[config.mk]
export PLATFORM = ihp-sg13g2
export DESIGN_NAME = digit_scan_ctrl
export DESIGN_NICKNAME = d
export VERILOG_FILES = /design/src/rtl/digit_scan_ctrl.sv
export SDC_FILE = /design/constraint.sdc
export NUM_CORES = 1
export LEC_CHECK = 0
export BUFFER_PORTS_ARGS = -buffer_cell sg13g2_buf_2
export CAP_MARGIN = 20
export CORE_MARGIN = 30
export CORE_UTILIZATION = 55
export CTS_CLUSTER_DIAMETER = 100
export CTS_CLUSTER_SIZE = 8
export DETAILED_ROUTE_END_ITERATION = 7
export GPL_TIMING_DRIVEN = 0
export PLACE_DENSITY_LB_ADDON = 0.15
export RECOVER_POWER = 50
export SYNTH_ARGS = -nofsm -noshare
export SYNTH_HDL_FRONTEND = slang
export SYNTH_SLANG_ARGS = --single-unit
[constraint.sdc]
create_clock -name CLK -period 1.9 [get_ports CLK]
set_input_delay 0.38 -clock CLK [delete_from_list [all_inputs] [get_ports CLK]]
set_output_delay 0.38 -clock CLK [all_outputs]
set_load 0.005 [all_outputs]
[src/rtl/digit_scan_ctrl.sv]
// Multiplexed 7-segment scan controller: paced digit select, blanked
// active-low anodes, and per-digit / per-frame strobes.
module digit_scan_ctrl #(
    parameter int DIV          = 50000,
    parameter int NUM_DIGITS   = 8,
    parameter int BLANK_CYCLES = 4
) (
    input  logic       CLK,
    input  logic       RST_N,
    input  logic       EN,
    output logic       S0,
    output logic       S1,
    output logic       S2,
    output logic [7:0] AN,
    output logic       TICK,
    output logic       FRAME
);

    localparam int CW = $clog2(DIV);
    localparam logic [CW-1:0] CNT_LAST = CW'(DIV - 1);
    localparam logic [2:0]    IDX_LAST = 3'(NUM_DIGITS - 1);

    logic [CW-1:0] cnt;
    logic [CW-1:0] cnt_nxt;
    logic [2:0]    idx;
    logic [2:0]    idx_nxt;
    logic          slot_end;
    logic          wrap;
    logic          show;

    always_comb begin
        slot_end = EN && (cnt == CNT_LAST);
        wrap     = slot_end && (idx == IDX_LAST);
        cnt_nxt  = cnt;
        idx_nxt  = idx;
        if (!EN) begin
            cnt_nxt = '0;
        end else if (slot_end) begin
            cnt_nxt = '0;
            idx_nxt = wrap ? 3'd0 : idx + 3'd1;
        end else begin
            cnt_nxt = cnt + 1'b1;
        end
        // Anodes follow the next-state slot position so blanking
        // starts on the very edge the select changes.
        show = EN && (int'(cnt_nxt) >= BLANK_CYCLES);
    end

    always_ff @(posedge CLK or negedge RST_N) begin
        if (!RST_N) begin
            cnt   <= '0;
            idx   <= 3'd0;
            AN    <= 8'hFF;
            TICK  <= 1'b0;
            FRAME <= 1'b0;
        end else begin
            cnt   <= cnt_nxt;
            idx   <= idx_nxt;
            AN    <= show ? ~(8'b1 << idx_nxt) : 8'hFF;
            TICK  <= slot_end;
            FRAME <= wrap;
        end
    end

    assign {S2, S1, S0} = idx;

endmodule

==> results.md, run 1 <==
- Vias per inst: about 6.1
- Worst slew pin tran: a little under 0.4 ns
- Core Footprint: 4736 um^2
- Distinct cells, synth: 29
- Area share of the largest cell type after synthesis: 52.38%
- Share of post-route cells with drive strength above 1: about 9.7%
- Post-layout min period: 1.711 ns
- Post-CTS resize count: 0
- Initial antenna violation count: 0
- Crit Path Max Fanout: 8
- Post-synth top area cell: dfrbpq_1
- Post-synthesis simple-gate area fraction: 27.02%
- Post-synthesis compound-gate area fraction: 5.749%
- P&R area growth vs syn: 11.84%
- Area contributors post-synth: dfrbpq_1 52%, nor2_1 5.9%, xor2_1 4.8%, nand2_1 4.3%, xnor2_1 3.7%
- Cell Rows: 18
- CTS tree: built
- Crit end category: flop
- Setup Slack @ Placement: 0.1539 ns
- Detailed placement HPWL: 3387 um
- Initial core utilization: 57.28%
- Placed Instances: 184
- DRT antenna net count: 0
- Clock tree root buffer cell: buf_4
- Buf/Inv on CP: 1
- Max-slew headroom at the worst pin: 84.32%
- Area of the die: 16,960 um^2
- Layout Nets: 198
- Netlist Area Pre-Place: 2713 um^2
- DRT Metal2 WL: around 2400 um
- Drc violations: 0
- Syn. warnings: 1
- Final Hold Vio Count: 0
- WP depth: 7
- Seq/Total Area, Yosys: between 50% and 60%
- Count leader, synth: dfrbpq_1
- Global Route Usage Sum: 3.875%
- Final RePlAce weighted congestion: 0.4910
- Highest routed layer: Metal4
- Kind of critical path: reg -> reg
- Largest net degree at the start of global routing: 9
- Worst EP required: 2.00 ns
- Worst path max stage delay: around 0.38 ns
- Arrival time at the worst endpoint: around 1.8 ns
- Clk pin slew, worst setup/hold paths: 0.04 ns
- Pwr per Cell Area: 392.8 nW/um^2
- # Max-Cap Violations: 0
- Largest family of logic cells by synthesized area: simple AND/OR/NAND/NOR gates
- Final Non-Filler Cells: 196
- Die Wd: between 100 and 150 um
- WL Metal3: 1945 um
- Xor and xnor area share after synthesis: 8.562%
- Tap Count: 0
- Drt pass-1 iters: 4
- Final setup violation count: 0
- Total gr overflow: 0
- Cells after synthesis: 161
- Mapped Nets: 164
- Total Wirelength: ~4500 um
- Antenna cells: 0
- Worst r2r path cells: 7
- WL Metal4: approximately 120 um
- Path category of the worst min-delay check: reg -> reg
- Fin crit share: roughly 90%
- Chip height: 130.2 um
- Max Clock Skew: around 0.0047 ns
- VDD IR max: around 4500 uV
- Cts hold-fix bufs: 0
- H-tree depth: 3
- Main synth FF type: dfrbpq_1
- Critical-path cell list: nand4_1 -> nor4_2 -> and2_1 -> mux2_2 -> o21ai_1 -> buf_4 -> a22oi_1
- Family with the most delay on the worst path: simple AND/OR/NAND/NOR gates
- Slew Limit Fails: 0
- Worst hold stages: 1
- # Post-CTS Setup Buffers: 0
- Ports: 16
- Placed cell area: between 2000 and 3000 um^2
- Setup TNS: 0 ns
- Setup ws final: 0.1891 ns
- Total CTS buffers: 9
- Clock latency on the worst-skew pair: 0.22 ns
- Unrepaired setup endpoints after global routing: false
- Routed wire per std cell: 22.77 um
- Status: complete, no violations
- Slowest cell on the critical path: nand4_1
- CTS Buffer Depth: 2
- DRT iter0 DRCs: 49
- Via count: 1,201
- Synth Register Bits: 29
- Number of port buffers: 15
- Final design instance area without fill: just over 3000 um^2
- Startpoint types: flop
- Syn avg cell area: 16.85 um^2
- Top cells by count, synth: 29 x dfrbpq_1, 22 x nor2_1, 16 x nand2_1
- Fmax: between 500 and 600 MHz
- Total power: 1.192 mW
- Vias in the first global route: 1,221
- Clk sinks: 29
- First-pass GRT wire length: 7452 um
- Max-fanout violation count: 0
- Proportion of synthesized area in mux cells: approximately 1.4%
- Leak pwr: 115.6 nW
==> power breakdown <==
| part | internal, mW | switching, mW |
|---|---|---|
| Clock | 0.177 | 0.148 |
| Combinational | 0.0108 | 0.0187 |
| Sequential | 0.832 | 0.00480 |
| Total | 1.02 | 0.171 |
==> flip-flops by register name (all words and copies together), names as in the netlist <==
signal	count
FRAME	1
AN	8
idx	3
TICK	1
cnt	16
==> area by class of cell <==
type,count,area [um^2]
sequential,29,1421
clock buffer,9,130.6
inverter,12,65.32
fill,263,1702
buffer,6,67.13
timing repair buffer,23,174.2
clock inverter,3,16.33
multi-input combinational,114,1159
==> per-stage QoR <==
stage | util, % | hold slack, ns
after floorplan | - | 0.2876
after global placement | 60.15 | 0.3122
after detailed placement | 61.38 | 0.3206
after CTS | 64.48 | 0.3304
after global routing | 64.06 | 0.3584
final | 64.06 | 0.3285
==> cells by family (layout without fill, tap and decap cells) <==
| family | after synthesis | after routing |
|---|---|---|
| flops | 29 | 29 |
| xor+xnor | 16 | 16 |
| mux | 2 | 2 |
| buf+inv | 18 | 53 |
| simple gates | 80 | 80 |
| compound gates | 16 | 16 |
==> worst paths after layout <==
path	slack, ns	start	to
max	0.19	cnt[0]	AN[4]
max in group asynchronous	0.86	RST_N	cnt[0]
min reg2reg	0.33	cnt[0]	cnt[0]
max reg2reg	0.19	cnt[0]	AN[4]
min in group asynchronous	0.50	RST_N	AN[6]
min	0.33	cnt[0]	cnt[0]
==> metal layers <==
metal	vias to the layer above	GRT usage (%)
Metal4	0	0
Metal1	629	-
Metal2	545	10.27
Metal3	27	5.746
Metal5	-	0
==> cells in the final DEF, fill, tap and decap left out, types with 4 or more instances in the layout <==
| cell type | Yosys | final |
|---|---|---|
| xnor2_1 | 7 | 7 |
| inv_1 | 12 | 15 |
| nand3_1 | 6 | 6 |
| or2_1 | 5 | 5 |
| buf_1 | 4 | 23 |
| nand4_1 | 5 | 5 |
| nand2b_1 | 5 | 5 |
| dfrbpq_1 | 29 | 29 |
| buf_4 | 1 | 10 |
| nor2_1 | 22 | 22 |
| a21oi_1 | 9 | 9 |
| buf_2 | 0 | 4 |
| nand2_1 | 16 | 16 |
| xor2_1 | 9 | 9 |
Note: power is estimated with default switching activity, not from simulation.
==> run 2, diff against run 1 <==
--- a/config.mk
+++ b/config.mk
@@ -7,7 +7,7 @@
 export LEC_CHECK = 0
 export BUFFER_PORTS_ARGS = -buffer_cell sg13g2_buf_2
 export CAP_MARGIN = 20
-export CORE_MARGIN = 30
+export CORE_MARGIN = 25
 export CORE_UTILIZATION = 55
 export CTS_CLUSTER_DIAMETER = 100
 export CTS_CLUSTER_SIZE = 8
==> results.md, run 2 (synthesis gave the netlist of run 1 again) <==
- Post-CTS resize count: 0
- Clock latency on the worst-skew pair: 0.22 ns
- Combinational Power Share: approximately 2.4%
- Routed wire per std cell: 22.13 um
- Slew Limit Fails: 0
- Clk sinks: 29
- RR Endpoint: AN[3]
- HP Start: cnt[0]
- Status: complete, no violations
- Max-slew headroom at the worst pin: 84.90%
- Pwr per Cell Area: 390.9 nW/um^2
- DRT iter0 DRCs: 71
- Global Route Usage Sum: 4.672%
- Max-fanout violation count: 0
- Share of post-route cells with drive strength above 1: between 10% and 20%
- Ports: 16
- Unrepaired setup endpoints after global routing: false
- DRT antenna net count: 0
- P_sw: 0.1661 mW
- Via count: around 1,200
- CTS Buffer Depth: 2
- Filler cells: 257
- Top reg by flops: cnt
- VDD IR max: slightly above 6000 uV
- Die Wd: 120.2 um
- Largest regs: cnt (16), AN (8), idx (3)
- Number of port buffers: 15
- Tap Count: 0
- Final design instance area without fill: 3035 um^2
- # Post-CTS Setup Buffers: 0
- Drc violations: 0
- Total Wirelength: 4338 um
- Worst r2r path cells: 7
- Most frequent cells in the layout: 29 x dfrbpq_1, 22 x buf_1, 22 x nor2_1, 16 x nand2_1, 15 x inv_1
- Clk network pwr share: between 20% and 30%
- Total gr overflow: 0
- Placed Instances: ~180
- Vias in the first global route: 1,198
- Setup TNS: 0 ns
- Area of the die: 14,450 um^2
- Max FFs per register: 16
- Chip height: 120.2 um
- Vias per inst: 5.974
- Clock tree root buffer cell: buf_4
- Commonest non-fill, non-tap cell in the layout: dfrbpq_1
- Sequential power share: 70.5%
- Total CTS buffers: 9
- Crit Path Max Fanout: 8
- Worst slew pin tran: 0.3787 ns
- Switching Fraction: 14.00%
- Leak pwr: 115.6 nW
- Cell Rows: 18
- R2r startpoint: cnt[0]
- Placed cell area: 2907 um^2
- Drt pass-1 iters: 4
- H-tree depth: 3
- Worst EP required: around 2.0 ns
- Crit end category: flop
- Fmax: a little under 600 MHz
- Total power: 1.187 mW
- Detailed placement HPWL: roughly 3300 um
- # Max-Cap Violations: 0
- P&R area growth vs syn: 11.91%
- Internal power: 1.020 mW
- Arrival time at the worst endpoint: approximately 1.8 ns
- Flop-to-flop setup slack: 0.18 ns
- Final Hold Vio Count: 0
- Path category of the worst min-delay check: reg -> reg
- Initial antenna violation count: 0
- Final RePlAce weighted congestion: 0.4903
- Max Clock Skew: 0.007747 ns
- Final setup violation count: 0
- Hold path endpoint: cnt[0]
- Layout Nets: 198
- Kind of critical path: reg -> reg
- Fin crit share: approximately 90%
- Worst hold stages: 1
- Startpoint types: flop
- Clk pin slew, worst setup/hold paths: 0.03 ns
- Core Footprint: 4736 um^2
- Largest net degree at the start of global routing: 9
- Final core utilization: 64.10%
- Initial core utilization: 57.28%
- Post-layout min period: 1.716 ns
- CTS tree: built
- Cts hold-fix bufs: 0
- Antenna cells: 0
- First-pass GRT wire length: 7236 um
- Final Non-Filler Cells: roughly 200
-- run 2: changes by cell type in the layout (fill, tap and decap cells not counted) --
cell	before	now
buf_1	23	22
buf_2	4	5
-- run 2: power by group through the flow --
stage          logic [mW]  registers, mW  clock network [mW]
3_3_place_gp       0.0265          0.845                   0
3_5_place_dp       0.0301          0.846                   0
5_1_grt            0.0325          0.836               0.362
4_1_cts            0.0302          0.837               0.332
2_1_floorplan      0.0135          0.845                   0
6_report           0.0291          0.837               0.321
-- run 2: layer usage --
metal	GRT usage (%)	wire [um]	vias to the layer above
Metal1	-	-	632
Metal5	0	0	-
Metal3	7.491	1864	27
Metal4	0	116	0
Metal2	11.69	2357	512
-- run 2: how the worst max path moves through the flow --
stage / start / end / slack (ns) / depth (start not counted)
after global placement: EN / AN[7] / 0.16 / 7
after detailed placement: EN / AN[5] / 0.12 / 7
after global routing: cnt[0] / AN[3] / 0.03 / 7
after floorplan: cnt[0] / AN[0] / 0.45 / 7
after CTS: cnt[0] / AN[3] / 0.17 / 7
final: cnt[0] / AN[3] / 0.18 / 7
-- run 2: cell type report --
class / instances / area, um^2 / share of cell area, %
Sequential cell: 29 / 1421 / 46.80
Multi-Input combinational cell: 114 / 1159 / 38.19
Clock buffer: 9 / 130.6 / 4.304
Timing Repair Buffer: 23 / 176.0 / 5.798
Inverter: 12 / 65.32 / 2.152
Buffer: 6 / 67.13 / 2.212
Clock inverter: 3 / 16.33 / 0.5380
-- run 2: worst max-delay path, cell delays in order (launching register included) --
cell	delay, ns
dfrbpq_1	0.24
nand4_1	0.37
nor4_2	0.28
and2_1	0.19
mux2_2	0.20
o21ai_1	0.10
buf_4	0.13
a21oi_1	0.07
-- run 2: metrics by stage --
stage | hold slack (ns) | setup slack, ns
floorplan | 0.2876 | 0.4473
global placement | 0.3125 | 0.1573
detailed placement | 0.3194 | 0.1171
CTS | 0.3288 | 0.1748
global route | 0.3518 | 0.02801
finish | 0.3263 | 0.1844
==> run 3, diff against run 2 <==
--- a/config.mk
+++ b/config.mk
@@ -14,7 +14,7 @@
 export DETAILED_ROUTE_END_ITERATION = 7
 export GPL_TIMING_DRIVEN = 0
 export PLACE_DENSITY_LB_ADDON = 0.15
-export RECOVER_POWER = 50
+export RECOVER_POWER = 100
 export SYNTH_ARGS = -nofsm -noshare
 export SYNTH_HDL_FRONTEND = slang
 export SYNTH_SLANG_ARGS = --single-unit
==> results.md, run 3 (synthesis gave the netlist of run 1 again) <==
- Detailed placement HPWL: 3339 um
- Total Wirelength: 4341 um
- RR Endpoint: AN[3]
- Fin crit share: between 80% and 90%
- Initial core utilization: 57.28%
- Layout Nets: roughly 200
- Buf/Inv on CP: 1
- Initial antenna violation count: 0
- Worst setup path end: AN[3]
- Setup crit start: cnt[0]
- Area of the die: between 10,000 and 15,000 um^2
- Drc violations: 0
- Commonest non-fill, non-tap cell in the layout: dfrbpq_1
- Final Non-Filler Cells: about 200
- Worst slew pin tran: 0.3470 ns
- Total CTS buffers: 9
- Cell Rows: 18
- Multi-input combinational cell area: roughly 1100 um^2
- Vias per inst: 5.959
- Slew Limit Fails: 0
- Family with the most delay on the worst path: simple AND/OR/NAND/NOR gates
- Chip height: 120.2 um
- Share of post-route cells with drive strength above 1: approximately 7.7%
- WL Metal4: ~130 um
- Startpoint types: flop
- Largest net degree at the start of global routing: 9
- Path category of the worst min-delay check: reg -> reg
- WL Metal3: 1889 um
- Die Wd: 120.2 um
- Status: complete, no violations
- Crit end category: flop
- Worst path max stage delay: 0.34 ns
- DRT iter0 DRCs: 70
- # Max-Cap Violations: 0
- Routed wire per std cell: about 22 um
- Final RePlAce weighted congestion: 0.4903
- Drt pass-1 iters: 4
- DRT Metal2 WL: 2318 um
- Setup TNS: 0 ns
- Cts hold-fix bufs: 0
- H-tree depth: 3
- VDD IR max: 6146 uV
- Max-slew headroom at the worst pin: between 80% and 90%
- Total gr overflow: 0
- Max Clock Skew: 0.007758 ns
- Top reg by flops: cnt
- Clk pin slew, worst setup/hold paths: 0.03 ns
- Sequential Area: 1421 um^2
- # Post-CTS Setup Buffers: 0
- WP depth: 7
- Most frequent cells in the layout: 29 x dfrbpq_1, 26 x buf_1, 22 x nor2_1, 16 x nand2_1, 15 x inv_1
- Final design instance area without fill: 3017 um^2
- P&R area growth vs syn: 11.24%
- Clock tree root buffer cell: buf_4
- Slowest cell on the critical path: nand4_1
- Filler cells: 263
- Critical-path cell list: nand4_1 -> nor4_2 -> and2_1 -> mux2_2 -> o21ai_1 -> buf_4 -> a21oi_1
- Crit Path Max Fanout: 8
- First-pass GRT wire length: between 7000 and 8000 um
- Post-CTS resize count: 0
- Ports: 16
- CTS tree: built
- Clock latency on the worst-skew pair: 0.22 ns
- Fmax: 594.0 MHz
- Placed Instances: 184
- Global Route Usage Sum: between 4 and 5%
- Max-fanout violation count: 0
- CTS Buffer Depth: 2
- Clk sinks: 29
- Antenna cells: 0
- Via count: roughly 1,200
- Unrepaired setup endpoints after global routing: false
- Placed cell area: 2907 um^2
- Worst EP required: 1.99 ns
- Largest regs: cnt (16), AN (8), idx (3)
- Pwr per Cell Area: approximately 390 nW/um^2
- Tap Count: 0
- Final Hold Vio Count: 0
- Kind of critical path: reg -> reg
- DRT antenna net count: 0
- Flop-to-flop setup slack: between 0.2 and 0.25 ns
- R2r startpoint: cnt[0]
- Arrival time at the worst endpoint: ~1.8 ns
- Leak pwr: 115.6 nW
- Number of port buffers: 15
- Max FFs per register: 16
- Core Footprint: between 4000 and 5000 um^2
- Final setup violation count: 0
- Vias in the first global route: 1,198
- Post-layout min period: around 1.7 ns
- Worst r2r path cells: 7
run 3: changes by cell type in the layout (fill, tap and decap cells not counted):
cell	delta
buf_1	+4
buf_2	-4
nor4_1	+1
nor4_2	-1
run 3: through the flow:
stage	hold WS, ns	total power [mW]	util, %	setup WS (ns)
global placement	0.3125	0.8719	60.15	0.1573
CTS	0.3288	1.199	64.48	0.1748
detailed placement	0.3194	0.8759	61.38	0.1171
floorplan	0.2876	0.8587	-	0.4473
finish	0.3249	1.187	63.72	0.2166
global route	0.3518	1.231	63.72	0.05384
run 3: area by class of cell:
cell class	instances	share of cell area (%)
flip-flops and latches	29	47.08
multi-input cells	114	38.06
repair buffers	23	5.592
clock buffers	9	4.330
plain buffers	6	2.225
inverters	12	2.165
clock inverters	3	0.5412
run 3: where the power goes:
part | switching [mW] | internal (mW)
Clock | 0.143 | 0.177
Sequential | 0.00458 | 0.832
Combinational | 0.0184 | 0.0108
run 3: worst min-delay path by stage:
stage           start     end  cells after the start
2_1_floorplan  cnt[0]  cnt[0]                      1
3_3_place_gp   cnt[0]  cnt[0]                      1
3_5_place_dp   cnt[0]  cnt[0]                      1
4_1_cts        cnt[0]  cnt[0]                      1
5_1_grt        cnt[0]  cnt[0]                      1
6_report       cnt[0]  cnt[0]                      1
run 3: layer usage:
| layer | part of all wire, % | vias up | global-route usage (%) |
|---|---|---|---|
| Metal3 | 44 | 32 | 7.491 |
| Metal2 | 53 | 506 | 11.69 |
| Metal1 | - | 630 | - |
| Metal4 | 3.1 | 0 | 0 |
| Metal5 | 0 | - | 0 |
run 3: worst reg2reg max path: stages, from the launching register on:
cell	delay, ns
dfrbpq_1	0.24
nand4_1	0.34
nor4_2	0.28
and2_1	0.19
mux2_2	0.20
o21ai_1	0.10
buf_4	0.13
a21oi_1	0.07
